File: src/rtl/clock_pkg.sv
// Shared constants, types and helpers for the clock-enable generator.
package clock_pkg;

    // Nominal system clock feeding the generator.
    localparam int CLK_HZ         = 48_000_000;
    // Divisor loaded at reset: 48 MHz / 48 = 1 MHz tick.
    localparam int DEFAULT_DIV_C  = 48;
    // Cycles between reset release and ready.
    localparam int RST_HOLD_C     = 16;
    // Default divisor width.
    localparam int DIV_W_C        = 16;

    // Divisor value at the default width.
    typedef logic [DIV_W_C-1:0] divisor_t;

    // What a channel does on the coming edge.
    typedef enum logic [2:0] {
        ACT_HOLD  = 3'd0,   // clock tree not settled: held at reload
        ACT_SYNC  = 3'd1,   // global phase realignment
        ACT_IDLE  = 3'd2,   // channel disabled
        ACT_WRAP  = 3'd3,   // counter reached zero: tick and reload
        ACT_COUNT = 3'd4    // normal decrement
    } ch_action_e;

    // Ready sequencer states.
    typedef enum logic [0:0] {
        SEQ_HOLD = 1'b0,
        SEQ_RUN  = 1'b1
    } seq_state_e;

    // Width of the channel-select field; at least one bit.
    function automatic int sel_width(input int n);
        if (n <= 1) begin
            return 1;
        end else begin
            return $clog2(n);
        end
    endfunction

endpackage

File: src/rtl/clock_div_channel.sv
// One divider channel: down-counter with shadow/active divisor pair,
// one-cycle tick pulse and a square wave toggling on every tick.
module clock_div_channel
    import clock_pkg::*;
#(
    parameter int DIV_W       = 16,
    parameter int DEFAULT_DIV = 48
) (
    input  logic             clk,
    input  logic             reset,
    input  logic             ready,
    input  logic             en,
    input  logic             sync,
    input  logic             wr,
    input  logic [DIV_W-1:0] wr_val,
    output logic             tick,
    output logic             div_clk
);

    localparam logic [DIV_W-1:0] RESET_DIV = DIV_W'(DEFAULT_DIV);
    localparam logic [DIV_W-1:0] ONE       = DIV_W'(1);
    localparam logic [DIV_W-1:0] ZERO      = {DIV_W{1'b0}};

    logic [DIV_W-1:0] cnt_r;
    logic [DIV_W-1:0] active_r;
    logic [DIV_W-1:0] shadow_r;
    logic             tick_r;
    logic             div_clk_r;

    logic [DIV_W-1:0] shadow_next_s;
    ch_action_e       action_s;

    // A write in this cycle is visible to any reload happening in this cycle.
    always_comb begin
        shadow_next_s = shadow_r;
        if (wr) begin
            shadow_next_s = wr_val;
        end else begin
            shadow_next_s = shadow_r;
        end
    end

    // Pick the channel action; sync outranks a wrap, ready gates everything.
    always_comb begin
        action_s = ACT_HOLD;
        if (!ready) begin
            action_s = ACT_HOLD;
        end else if (sync) begin
            action_s = ACT_SYNC;
        end else if (!en) begin
            action_s = ACT_IDLE;
        end else if (cnt_r == ZERO) begin
            action_s = ACT_WRAP;
        end else begin
            action_s = ACT_COUNT;
        end
    end

    // Counter, divisor registers and registered tick/div_clk outputs.
    always_ff @(posedge clk) begin
        if (reset) begin
            cnt_r     <= RESET_DIV - ONE;
            active_r  <= RESET_DIV;
            shadow_r  <= RESET_DIV;
            tick_r    <= 1'b0;
            div_clk_r <= 1'b0;
        end else begin
            shadow_r <= shadow_next_s;
            case (action_s)
                ACT_HOLD: begin
                    // Settles on the latest divisor one cycle after a write.
                    cnt_r     <= active_r - ONE;
                    active_r  <= shadow_next_s;
                    tick_r    <= 1'b0;
                    div_clk_r <= 1'b0;
                end
                ACT_SYNC: begin
                    cnt_r     <= shadow_next_s - ONE;
                    active_r  <= shadow_next_s;
                    tick_r    <= 1'b0;
                    div_clk_r <= 1'b0;
                end
                ACT_IDLE: begin
                    // Disabled: a new divisor applies straight away.
                    cnt_r     <= shadow_next_s - ONE;
                    active_r  <= shadow_next_s;
                    tick_r    <= 1'b0;
                    div_clk_r <= div_clk_r;
                end
                ACT_WRAP: begin
                    cnt_r     <= shadow_next_s - ONE;
                    active_r  <= shadow_next_s;
                    tick_r    <= 1'b1;
                    div_clk_r <= ~div_clk_r;
                end
                ACT_COUNT: begin
                    cnt_r     <= cnt_r - ONE;
                    active_r  <= active_r;
                    tick_r    <= 1'b0;
                    div_clk_r <= div_clk_r;
                end
                default: begin
                    cnt_r     <= active_r - ONE;
                    active_r  <= active_r;
                    tick_r    <= 1'b0;
                    div_clk_r <= 1'b0;
                end
            endcase
        end
    end

    assign tick    = tick_r;
    assign div_clk = div_clk_r;

endmodule

File: src/rtl/clock_enable_gen.sv
// Clock-enable generator: ready sequencer after reset, divisor write
// decode, and NUM_CH independent divider channels.
module clock_enable_gen
    import clock_pkg::*;
#(
    parameter int NUM_CH      = 4,
    parameter int DIV_W       = 16,
    parameter int DEFAULT_DIV = DEFAULT_DIV_C,
    parameter int RST_HOLD    = RST_HOLD_C
) (
    input  logic                         clk,
    input  logic                         reset,
    input  logic                         div_wr,
    input  logic [sel_width(NUM_CH)-1:0] div_sel,
    input  logic [DIV_W-1:0]             div_val,
    input  logic [NUM_CH-1:0]            ch_en,
    input  logic                         sync_req,
    output logic [NUM_CH-1:0]            tick,
    output logic [NUM_CH-1:0]            div_clk,
    output logic                         ready
);

    localparam int SEL_W  = sel_width(NUM_CH);
    localparam int HOLD_W = (RST_HOLD <= 1) ? 1 : $clog2(RST_HOLD);
    localparam logic [HOLD_W-1:0] HOLD_LAST = HOLD_W'(RST_HOLD - 1);

    seq_state_e          seq_r;
    logic [HOLD_W-1:0]   hold_r;
    logic                ready_r;

    logic [NUM_CH-1:0]   wr_s;
    logic [DIV_W-1:0]    wr_val_s;
    logic                sync_s;

    // Ready sequencer: count settle cycles, then stay ready until reset.
    always_ff @(posedge clk) begin
        if (reset) begin
            seq_r   <= SEQ_HOLD;
            hold_r  <= {HOLD_W{1'b0}};
            ready_r <= 1'b0;
        end else begin
            case (seq_r)
                SEQ_HOLD: begin
                    if (hold_r == HOLD_LAST) begin
                        seq_r   <= SEQ_RUN;
                        hold_r  <= hold_r;
                        ready_r <= 1'b1;
                    end else begin
                        seq_r   <= SEQ_HOLD;
                        hold_r  <= hold_r + HOLD_W'(1);
                        ready_r <= 1'b0;
                    end
                end
                SEQ_RUN: begin
                    seq_r   <= SEQ_RUN;
                    hold_r  <= hold_r;
                    ready_r <= 1'b1;
                end
                default: begin
                    seq_r   <= SEQ_HOLD;
                    hold_r  <= {HOLD_W{1'b0}};
                    ready_r <= 1'b0;
                end
            endcase
        end
    end

    // Divisor write decode; zero is promoted to one, unmatched selects drop.
    always_comb begin
        wr_s     = {NUM_CH{1'b0}};
        wr_val_s = div_val;
        if (div_val == {DIV_W{1'b0}}) begin
            wr_val_s = DIV_W'(1);
        end else begin
            wr_val_s = div_val;
        end
        for (int i = 0; i < NUM_CH; i++) begin
            if (div_wr && (div_sel == SEL_W'(i))) begin
                wr_s[i] = 1'b1;
            end else begin
                wr_s[i] = 1'b0;
            end
        end
    end

    // Realignment only acts once the clock tree is settled.
    always_comb begin
        sync_s = 1'b0;
        if (ready_r) begin
            sync_s = sync_req;
        end else begin
            sync_s = 1'b0;
        end
    end

    for (genvar g = 0; g < NUM_CH; g++) begin : g_ch
        clock_div_channel #(
            .DIV_W       (DIV_W),
            .DEFAULT_DIV (DEFAULT_DIV)
        ) u_ch (
            .clk     (clk),
            .reset   (reset),
            .ready   (ready_r),
            .en      (ch_en[g]),
            .sync    (sync_s),
            .wr      (wr_s[g]),
            .wr_val  (wr_val_s),
            .tick    (tick[g]),
            .div_clk (div_clk[g])
        );
    end

    assign ready = ready_r;

endmodule
File: config.mk
export PLATFORM = ihp-sg13g2
export DESIGN_NAME = clock_enable_gen
export DESIGN_NICKNAME = d
export VERILOG_FILES = /design/src/rtl/clock_pkg.sv /design/src/rtl/clock_div_channel.sv /design/src/rtl/clock_enable_gen.sv
export SDC_FILE = /design/constraint.sdc
export NUM_CORES = 1
export LEC_CHECK = 0
export BUFFER_PORTS_ARGS = -buffer_cell sg13g2_buf_4
export CAP_MARGIN = 20
export CORE_ASPECT_RATIO = 1.5
export CORE_MARGIN = 20
export CORE_UTILIZATION = 47
export CTS_CLUSTER_SIZE = 8
export DETAILED_ROUTE_END_ITERATION = 7
export GPL_TIMING_DRIVEN = 1
export MAX_ROUTING_LAYER = Metal4
export PLACE_DENSITY = 0.77
export SYNTH_ARGS = -nofsm -noshare
export SYNTH_HDL_FRONTEND = slang
export SYNTH_HIERARCHICAL = 1
export SYNTH_SLANG_ARGS = --single-unit
File: constraint.sdc
create_clock -name clk -period 2.67 [get_ports clk]
set_input_delay 0.4005 -clock clk [delete_from_list [all_inputs] [get_ports clk]]
set_output_delay 0.4005 -clock clk [all_outputs]
set_load 0.01 [all_outputs]
# After elaboration in Yosys (flattened, before gate mapping)

Index checks and enable logic that the tools add are counted.

Bits in registers: 205
Input bits: 26
Output and inout bits: 9
Logic and storage cells: 130

Add/subtract/negate cells: 13
Equality and inequality tests: 21
Multiplexer cells: 42
Bitwise logic cells: 5
Reduce and logical (&&, ||, !) cells: 27

Operators with widths:

| kind                                                | number |
|---|---|
| subtractor 16 x 1 -> 16 bit (second input constant) | 12 |
| one-hot mux 16 bit (2 select lines)                 | 4 |
| zero test 16 bit                                    | 5 |
| two-way mux 16 bit                                  | 5 |
| two-way mux 3 bit                                   | 16 |
| == test 3 x 2 -> 1 bit (second input constant)      | 8 |
| OR reduction 4 bit                                  | 4 |
| == test 3 x 1 -> 1 bit (second input constant)      | 4 |
| == test 3 bit (second input constant)               | 4 |
| zero test 3 bit                                     | 4 |
| OR reduction 3 bit                                  | 4 |
| two-way mux 1 bit                                   | 10 |
| one-hot mux 1 bit (2 select lines)                  | 5 |
| two-way mux 4 bit                                   | 2 |
| OR reduction 2 bit                                  | 4 |
| inverter 1 bit                                      | 5 |
| adder 4 x 1 -> 4 bit (second input constant)        | 1 |
| == test 2 bit (second input constant)               | 2 |
| == test 4 bit (second input constant)               | 1 |
| logical AND 1 bit                                   | 4 |
| == test 2 x 1 -> 1 bit (second input constant)      | 1 |
| zero test 2 bit                                     | 1 |
| inequality test 2 bit (second input constant)       | 1 |
| AND reduction 2 bit                                 | 1 |

# Depth between registers and ports, before layout

Gate-level depths: netlist of the first run.

Depth in word-level cells: 8
Gate-level depth with buffers: 12
Gate-level depth less buffers: 11

# Modules after synthesis

The synthesis of the first run kept the hierarchy.

By module, submodules not included:

| module            | instances | cells each | area an instance (um^2) | sequential area each (um^2) |
|---|---|---|---|---|
| clock_div_channel | 4         | 304        | 5,034.9                 | 2,449.4 |
| clock_enable_gen  | 1         | 38         | 558.8                   | 244.9 |

# Worst setup path after synthesis of the first run

Ideal clock, no wire load.

Path type: input-to-reg
From: input div_sel[0]
To: register g_ch[2].u_ch.cnt_r[15]
Setup time: 0.118 ns
Arrival: 1.994 ns
Required time: 2.552 ns
Setup slack: 0.558 ns
Stages on the path: 11
Path buffers: 1
Path through: inv_1 and3_1 buf_2 mux2_1 or2_1 o21ai_1 a221oi_1 nor4_2 and3_2 nand3_1 mux2_1

Cells in the longest elaborated chain, start to end: 6

Ends and longest elaborated chain:

| item                                | RTL line                                                                  | text |
|---|---|---|
| from (decl)                         | clock_enable_gen.sv:14                                                    | `input logic [sel_width(NUM_CH)-1:0] div_sel,` |
| == test 2 bit                       | clock_enable_gen.sv:78                                                    | `if (div_wr && (div_sel == SEL_W'(i))) begin` |
| logical AND 1 bit                   | clock_enable_gen.sv:78                                                    |  |
| two-way mux 1 bit                   | clock_enable_gen.sv:78                                                    |  |
| net wr_s[2]                         | clock_enable_gen.sv:31                                                    | `logic [NUM_CH-1:0] wr_s;` |
| two-way mux 16 bit                  | clock_div_channel.sv:36                                                   | `if (wr) begin` |
| subtractor 16 x 1 -> 16 bit         | clock_div_channel.sv:78, clock_div_channel.sv:85, clock_div_channel.sv:91 |  |
| one-hot mux 16 bit (2 select lines) | clock_div_channel.sv:69                                                   | `case (action_s)` |
| to (signal assigned)                | clock_div_channel.sv:78                                                   | `cnt_r <= shadow_next_s - ONE;` |
| to (signal assigned)                | clock_div_channel.sv:85                                                   | `cnt_r <= shadow_next_s - ONE;` |
| to (signal assigned)                | clock_div_channel.sv:91                                                   | `cnt_r <= shadow_next_s - ONE;` |
| to (decl)                           | clock_div_channel.sv:24                                                   | `logic [DIV_W-1:0] cnt_r;` |

The timed path passes the listed nets, and every way through them passes these cells.
A chain may end at the register's enable or synchronous reset.

# Worst setup path in the final report of the first run

From: register ready_r (netlist: ready)
To: register g_ch[3].u_ch.cnt_r[15]

Cells in the longest elaborated chain, start to end: 6
Elaborated cells between the ends (all ways): 9
Classes of those cells: eq/ne (4); mux (4); reduce/logical (1)

Ends and longest elaborated chain:

| item                                                             | RTL line                | text |
|---|---|---|
| from (decl)                                                      | clock_enable_gen.sv:29  | `logic ready_r;` |
| from (signal assigned)                                           | clock_enable_gen.sv:40  | `ready_r <= 1'b0;` |
| from (signal assigned)                                           | clock_enable_gen.sv:47  | `ready_r <= 1'b1;` |
| from (signal assigned)                                           | clock_enable_gen.sv:51  | `ready_r <= 1'b0;` |
| two-way mux 1 bit (*)                                            | clock_enable_gen.sv:89  | `if (ready_r) begin` |
| net sync_s                                                       | clock_enable_gen.sv:33  | `logic sync_s;` |
| two-way mux 3 bit (*)                                            | clock_div_channel.sv:48 | `end else if (sync) begin` |
| two-way mux 3 bit (*)                                            | clock_div_channel.sv:46 | `if (!ready) begin` |
| == test 3 x 1 -> 1 bit or == test 3 x 2 -> 1 bit (tied branches) | clock_div_channel.sv:69 |  |
| OR reduction 3 bit (no source line)                              | --                      |  |
| one-hot mux 16 bit (2 select lines) (*)                          | clock_div_channel.sv:69 |  |
| to (signal assigned)                                             | clock_div_channel.sv:62 | `cnt_r <= RESET_DIV - ONE;` |
| to (signal assigned)                                             | clock_div_channel.sv:72 | `cnt_r <= active_r - ONE;` |
| to (signal assigned)                                             | clock_div_channel.sv:78 |  |
| to (decl)                                                        | clock_div_channel.sv:24 |  |

Mark *: on every way through the listed nets, which the timed path passes. The rest lies on a longest branch.

==> flow_metrics.tcl, run 1 <==
set metrics [dict create \
    ys_seq_area_share_pct 48.5 \
    skew_ns 0.00542 \
    cp-end-kind "flip-flop" \
    ys_ff_latch 205 \
    placedCellCount 1544 \
    place_hpwl_um 30900 \
    antenna_found_initial 0 \
    grt_max_degree 9 \
    nWellTaps 0 \
    drv_fanout 0 \
    n_antenna_cell 0 \
    drive_gt1_share_pct 6.15 \
    clock_latency_ns 0.31 \
    arrival_ns 2.44 \
    share_comb_of_total_power_pct 6.1 \
    max_slew.worst_pin.slew_ns 0.510 \
    grt_first_pass_wirelength_um 62500 \
    slew_viol_final 0 \
    clock-sinks 205 \
    viasPerCell 6.07 \
    min_period_over_period_pct 84.6 \
    gr-total-overflow 0 \
    pin_count 35 \
    ctsResizeCount 0 \
    wl_metal2_um 22900 \
    dr.pass1.iters 4 \
    layoutNonFillerInstCount 1578 \
    cp_data_required_time_ns 2.86 \
    postLayoutCoreUtil_pct 56.3 \
    crit_path_start_kind "flip-flop" \
    p_sw_uw 1190 \
    row_count 67 \
    ant_nets 0 \
    die_area_sq_um 62800 \
    grt_pass1_vias 9334 \
    hold_violations 0 \
    crit_type "flip-flop to flip-flop" \
    pwr-share-clk_pct 35.4 \
    htreeDepth 2 \
    clk_pin_slew_ns 0.03 \
    final_nets 1603 \
    leakagePower_uw 1.31 \
    metal4_length_um 2310 \
    power_density_nw_per_um2 298 \
    netlist_top_cells_area "dfrbpq_1, mux2_1, nor2_1, nor3_1, nor2b_1" \
    area_delta_synth_final_pct 17.7 \
    swShare_pct 16.3 \
    final_cell_mix "dfrbpq_1, tiehi, nor2_1" \
    grt_usage_pct 11.5 \
    outcome "finished clean" \
    whs_ns 0.310 \
    cts_root_buffer "buf_8" \
    vias 9582 \
    drc 0 \
    power_frac_seq_pct 58.5 \
    wl_metal3_um 14300 \
    numCtsBuffers 31 \
    ys_warn_count 7 \
    max_freq_ghz 0.443 \
    timing.slew.headroom_pct 79.7 \
    fin_setup_tns_ns 0 \
    rsz0062_at_grt "no" \
    gp_congestion 0.590 \
    routedWlPerCell_um 25.1 \
    critPathMaxFanout 8 \
    start_util_pct 47.8 \
    period_needed_ns 2.26 \
    drv_cap 0 \
    syn_inst 1254 \
    synth.top_cell.area_share_pct 48.5 \
    core-area_sq_um 43300 \
    finalPower_uw 7270 \
    numPortBuffers 34 \
    die_width_um 211 \
    yosys.area.top_type "dfrbpq_1" \
    post_synth.cell_area_avg_sq_um 16.5 \
    irDropWorstVdd_mv 5.62 \
    setup_viol 0 \
    die_y_um 297 \
    cts_tree "done" \
    first_iter_violations 656 \
    cts_setup_buffers 0 \
    synthesis.area_sq_um 20700 \
    worstHoldPathType "flip-flop to flip-flop" \
    routed_wirelength_um 39500 \
    clockBufferDepth 3 \
    yosysUniqueCellTypes 30 \
    internal_power_uw 6080 \
    cts_hold_buf 0 \
]
kinds of logic (layout without fill, tap and decap cells):
family | after synthesis | in the layout | share of synthesized area (%)
xor+xnor | 28 | 28 | 1.96
flops | 205 | 205 | 48.5
buf+inv | 104 | 228 | 3.93
compound gates | 163 | 163 | 8.58
other cells | 5 | 205 | 0.175
mux | 97 | 97 | 8.50
simple gates | 652 | 652 | 28.3
registers in the layout, indices dropped and copies added (netlist names):
name,count
g_ch.u_ch/shadow_r,64
hold_r,4
g_ch.u_ch/div_clk,4
g_ch.u_ch/tick,4
g_ch.u_ch/cnt_r,64
ready,1
g_ch.u_ch/active_r,64
Yosys cell counts:
cell type and count:
inv_1 24, nand2b_1 66, nor2_1 189, xnor2_1 24, buf_4 12, o21ai_1 52
nand2b_2 4, or2_1 68, a21oi_1 47, xor2_1 4, mux2_1 97, nor4_1 7
buf_1 60, and3_2 4, dfrbpq_1 205, buf_2 8, nor3_1 116, tiehi 5
nand2_1 37, and3_1 7, a21o_1 20, nor2b_1 68, nor4_2 16, and2_1 9
a221oi_1 40, nand4_1 11, nand3_1 37, and4_1 8, nand3b_1 5, a22oi_1 4
final timing paths:
kind                                                start                         to  slack, ns  cells past startpoint
worst max-delay path                                ready     g_ch[3].u_ch/cnt_r[15]       0.41                     11
worst min-delay path            g_ch[0].u_ch/active_r[13]  g_ch[0].u_ch/active_r[13]       0.31                      2
worst max register to register                      ready     g_ch[3].u_ch/cnt_r[15]       0.41                     11
worst min register to register  g_ch[0].u_ch/active_r[13]  g_ch[0].u_ch/active_r[13]       0.31                      2
critical path, cell delays in order, from the launching register on:
cell	delay (ns)
dfrbpq_1	0.26
and2_1	0.27
buf_2	0.21
nand2b_1	0.16
buf_2	0.15
nand2b_1	0.07
o21ai_1	0.05
a221oi_1	0.19
nor4_1	0.25
and3_2	0.22
nand3_1	0.14
mux2_1	0.16
stage by stage:
stage	area, sq um	setup WS (ns)
after floorplan	22200	0.558
after global placement	23000	0.231
after detailed placement	23000	0.210
after CTS	24400	0.377
after global routing	24400	0.179
final	24400	0.412
power groups by stage:
stage	registers [uW]	logic, uW	clock network [uW]
after floorplan	4270	316	0
after global placement	4280	428	0
after detailed placement	4280	436	0
after CTS	4250	440	2590
after global routing	4250	495	2690
final	4250	447	2570
per-layer routing:
layer | global-route usage [%] | vias up | share of wire, %
Metal1 | - | 4944 | -
Metal2 | 23.6 | 4293 | 58
Metal3 | 10.6 | 345 | 36
Metal4 | 0.482 | 0 | 5.8
Metal5 | - | - | 0
cell type report:
| class | count | area, sq um |
|---|---|---|
| Timing Repair Buffer | 170 | 1490 |
| Sequential cell | 205 | 10000 |
| Fill cell | 2369 | 18900 |
| Tie cell | 205 | 1490 |
| Clock buffer | 34 | 1410 |
| Inverter | 24 | 131 |
| Multi-Input combinational cell | 940 | 9810 |
Power figures use the tool's default switching activity.
==> run 2, diff against run 1 <==
- ABC_AREA: unset -> 1
- PLACE_DENSITY: 0.77 -> 0.8
- clock period: 2.67 -> 1.99 ns (I/O delays scaled with it)
==> run 2 against run 1 <==
  * Largest power group unchanged
  * The run now ends with negative setup slack unresolved
  * Cell area down 0.14%
  * Cell count up 11%
  * Routed wire length down 4.0%
  * Largest cell class unchanged
  * Power up 35%
  * Synthesized cell count down 4.9%
  * Setup slack worse by 0.46 ns
==> flow_metrics.tcl, run 2 <==
set metrics [dict create \
    outcome "finished, violations left" \
    violations "negative setup slack" \
    place_hpwl_um 29100 \
    metal4_length_um 1990 \
    routedWlPerCell_um 21.6 \
    die_width_um 202 \
    grt_pass1_vias 9272 \
    ys_ff_latch 205 \
    top_regs "g_ch.u_ch/active_r x64, g_ch.u_ch/cnt_r x64, g_ch.u_ch/shadow_r x64" \
    cp-end-kind "flip-flop" \
    synth_most_common_cell "dfrbpq_1" \
    numPortBuffers 34 \
    fin_ws_ns -0.0525 \
    stdcell_area_sq_um 24300 \
    syn_inst 1193 \
    hold_violations 0 \
    wl_metal2_um 22500 \
    timing.slew.headroom_pct 88.1 \
    antenna_found_initial 0 \
    row_count 63 \
    area_delta_synth_final_pct 31.5 \
    setup_viol 4 \
    start_util_pct 48.1 \
    pin_count 35 \
    cts_tree "done" \
    clockBufferDepth 3 \
    drv_fanout 0 \
    reg2reg_slack_ns -0.05 \
    core-area_sq_um 38500 \
    arrival_ns 2.22 \
    fillers 1979 \
    regArea_sq_um 10100 \
    gr-total-overflow 0 \
    post_synth.cell_area_avg_sq_um 15.5 \
    layout_commonest_cell "buf_1" \
    nWellTaps 0 \
    crit_type "flip-flop to flip-flop" \
    clock-sinks 205 \
    dr.pass1.iters 5 \
    irDropWorstVdd_mv 4.33 \
    critPathMaxFanout 6 \
    htreeDepth 2 \
    drive_gt1_share_pct 12.6 \
    slew_viol_final 0 \
    grt_max_degree 9 \
    numCtsBuffers 31 \
    grt_usage_pct 12.0 \
    die_y_um 283 \
    netlist_top_cells_area "dfrbpq_1, nor2_1, a21oi_1, o21ai_1, nand2b_1" \
    max_slew.worst_pin.slew_ns 0.297 \
    power_density_nw_per_um2 404 \
    gp_congestion 0.621 \
    vias 9609 \
    multi_input_area_sq_um 7670 \
    clock_latency_ns 0.30 \
    ys_warn_count 7 \
    grt_first_pass_wirelength_um 59500 \
    leakagePower_uw 1.03 \
    worstHoldPathType "primary input to flip-flop" \
    wl_metal3_um 13400 \
    period_needed_ns 2.04 \
    synthesis.area_sq_um 18500 \
    rsz0062_at_grt "yes" \
    yosys-top-cells-count "dfrbpq_1, nor2_1, nand2_1, a21oi_1, o21ai_1" \
    crit_path_start_kind "flip-flop" \
    placed_area_sq_um 22400 \
    cts_hold_buf 0 \
    ant_nets 0 \
    n_antenna_cell 0 \
    final_nets 1784 \
    die_area_sq_um 57200 \
    viasPerCell 5.46 \
    drv_cap 0 \
    cts_root_buffer "buf_8" \
    skew_ns 0.00318 \
    cp_data_required_time_ns 2.17 \
    routed_wirelength_um 38000 \
    first_iter_violations 606 \
    yosys.area.top_type "dfrbpq_1" \
    finalPower_uw 9830 \
    max_freq_ghz 0.490 \
    clk_pin_slew_ns 0.03 \
    yosys_most_used_dff "dfrbpq_1" \
    yosysUniqueCellTypes 25 \
    drc 0 \
    synth.top_cell.area_share_pct 54.2 \
    final_cell_mix "buf_1, tiehi, dfrbpq_1" \
    min_period_over_period_pct 103 \
    ys_seq_area_share_pct 54.2 \
]
## run 2: changes by cell type after synthesis, sizes merged, moves of 14 or more
cell | before | now
nor2b | 68 | 5
inv | 24 | 104
nand2b | 70 | 101
buf | 80 | 48
nor2 | 189 | 209
or2 | 68 | 0
nor3 | 116 | 13
a21oi | 47 | 125
nor4 | 23 | 9
mux2 | 97 | 0
o21ai | 52 | 124
nand2 | 37 | 145
xnor2 | 24 | 0
a21o | 20 | 1
## run 2: area by class of cell
type | count | share of cell area (%)
inverter | 104 | 2.48
timing repair buffer | 380 | 12.7
multi-input combinational | 831 | 31.5
clock buffer | 34 | 5.80
sequential | 205 | 41.3
tie | 205 | 6.11
## run 2: per-stage QoR
| step | std cells | worst slack [ns] | TNS, ns | hold WS [ns] | utilization [%] |
|---|---|---|---|---|---|
| final | 1759 | -0.0525 | -0.0901 | 0.189 | 63.2 |
| after global routing | 1759 | -0.217 | -2.13 | 0.158 | 63.2 |
| after floorplan | 1393 | -0.00125 | -0.00125 | 0.285 | - |
| after CTS | 1732 | -0.00245 | -0.00245 | 0.171 | 62.2 |
| after global placement | 1683 | -0.182 | -2.64 | 0.313 | 58.2 |
| after detailed placement | 1683 | -0.239 | -3.51 | 0.321 | 58.2 |
## run 2: worst max-delay path, stage by stage, from the launching register on
cell and delay (ns):
dfrbpq_2 0.19, nor2_2 0.07, nand3_1 0.13, nor2_2 0.08, nand2_2 0.09, nand2_2 0.07
nor2_2 0.08, buf_1 0.09, a221oi_1 0.17, inv_1 0.09, nor3_2 0.10, nand4_1 0.19
nor3_2 0.16, buf_1 0.12, nand2_2 0.06, nor2_2 0.08, nand3_1 0.08, nor2b_1 0.09
## run 2: per-layer routing
layer / part of all wire [%] / vias to the layer above / global-route usage [%]
Metal2: 59 / 4203 / 25.3
Metal1: - / 5090 / -
Metal3: 35 / 316 / 11.0
Metal4: 5.2 / 0 / 0.146
Metal5: 0 / - / -
## run 2: cell families after synthesis
group           count (synthesis)  share of synthesized area, %
simple gates                  536                          24.7
flops                         205                          54.2
xor+xnor                        5                         0.392
other cells                     5                         0.196
buf+inv                       152                          5.07
compound gates                290                          15.4
## run 2: report_power, final
group	internal (uW)	switching, uW
Clock	2250	1180
Sequential	5720	61.6
Combinational	239	373
## run 2: path summary, 6_finish.rpt
path	start	to	cells past startpoint
max	g_ch[0].u_ch/cnt_r[3]	g_ch[0].u_ch/cnt_r[15]	17
min	reset	g_ch[2].u_ch/shadow_r[3]	2
max reg2reg	g_ch[0].u_ch/cnt_r[3]	g_ch[0].u_ch/cnt_r[15]	17
min reg2reg	hold_r[3]	hold_r[3]	2
## run 2: what timing repair did
action,in CTS,in global routing
setup endpoints to repair,2,25
gates resized for setup,4,51
pin swaps,10,40
setup buffers,15,31
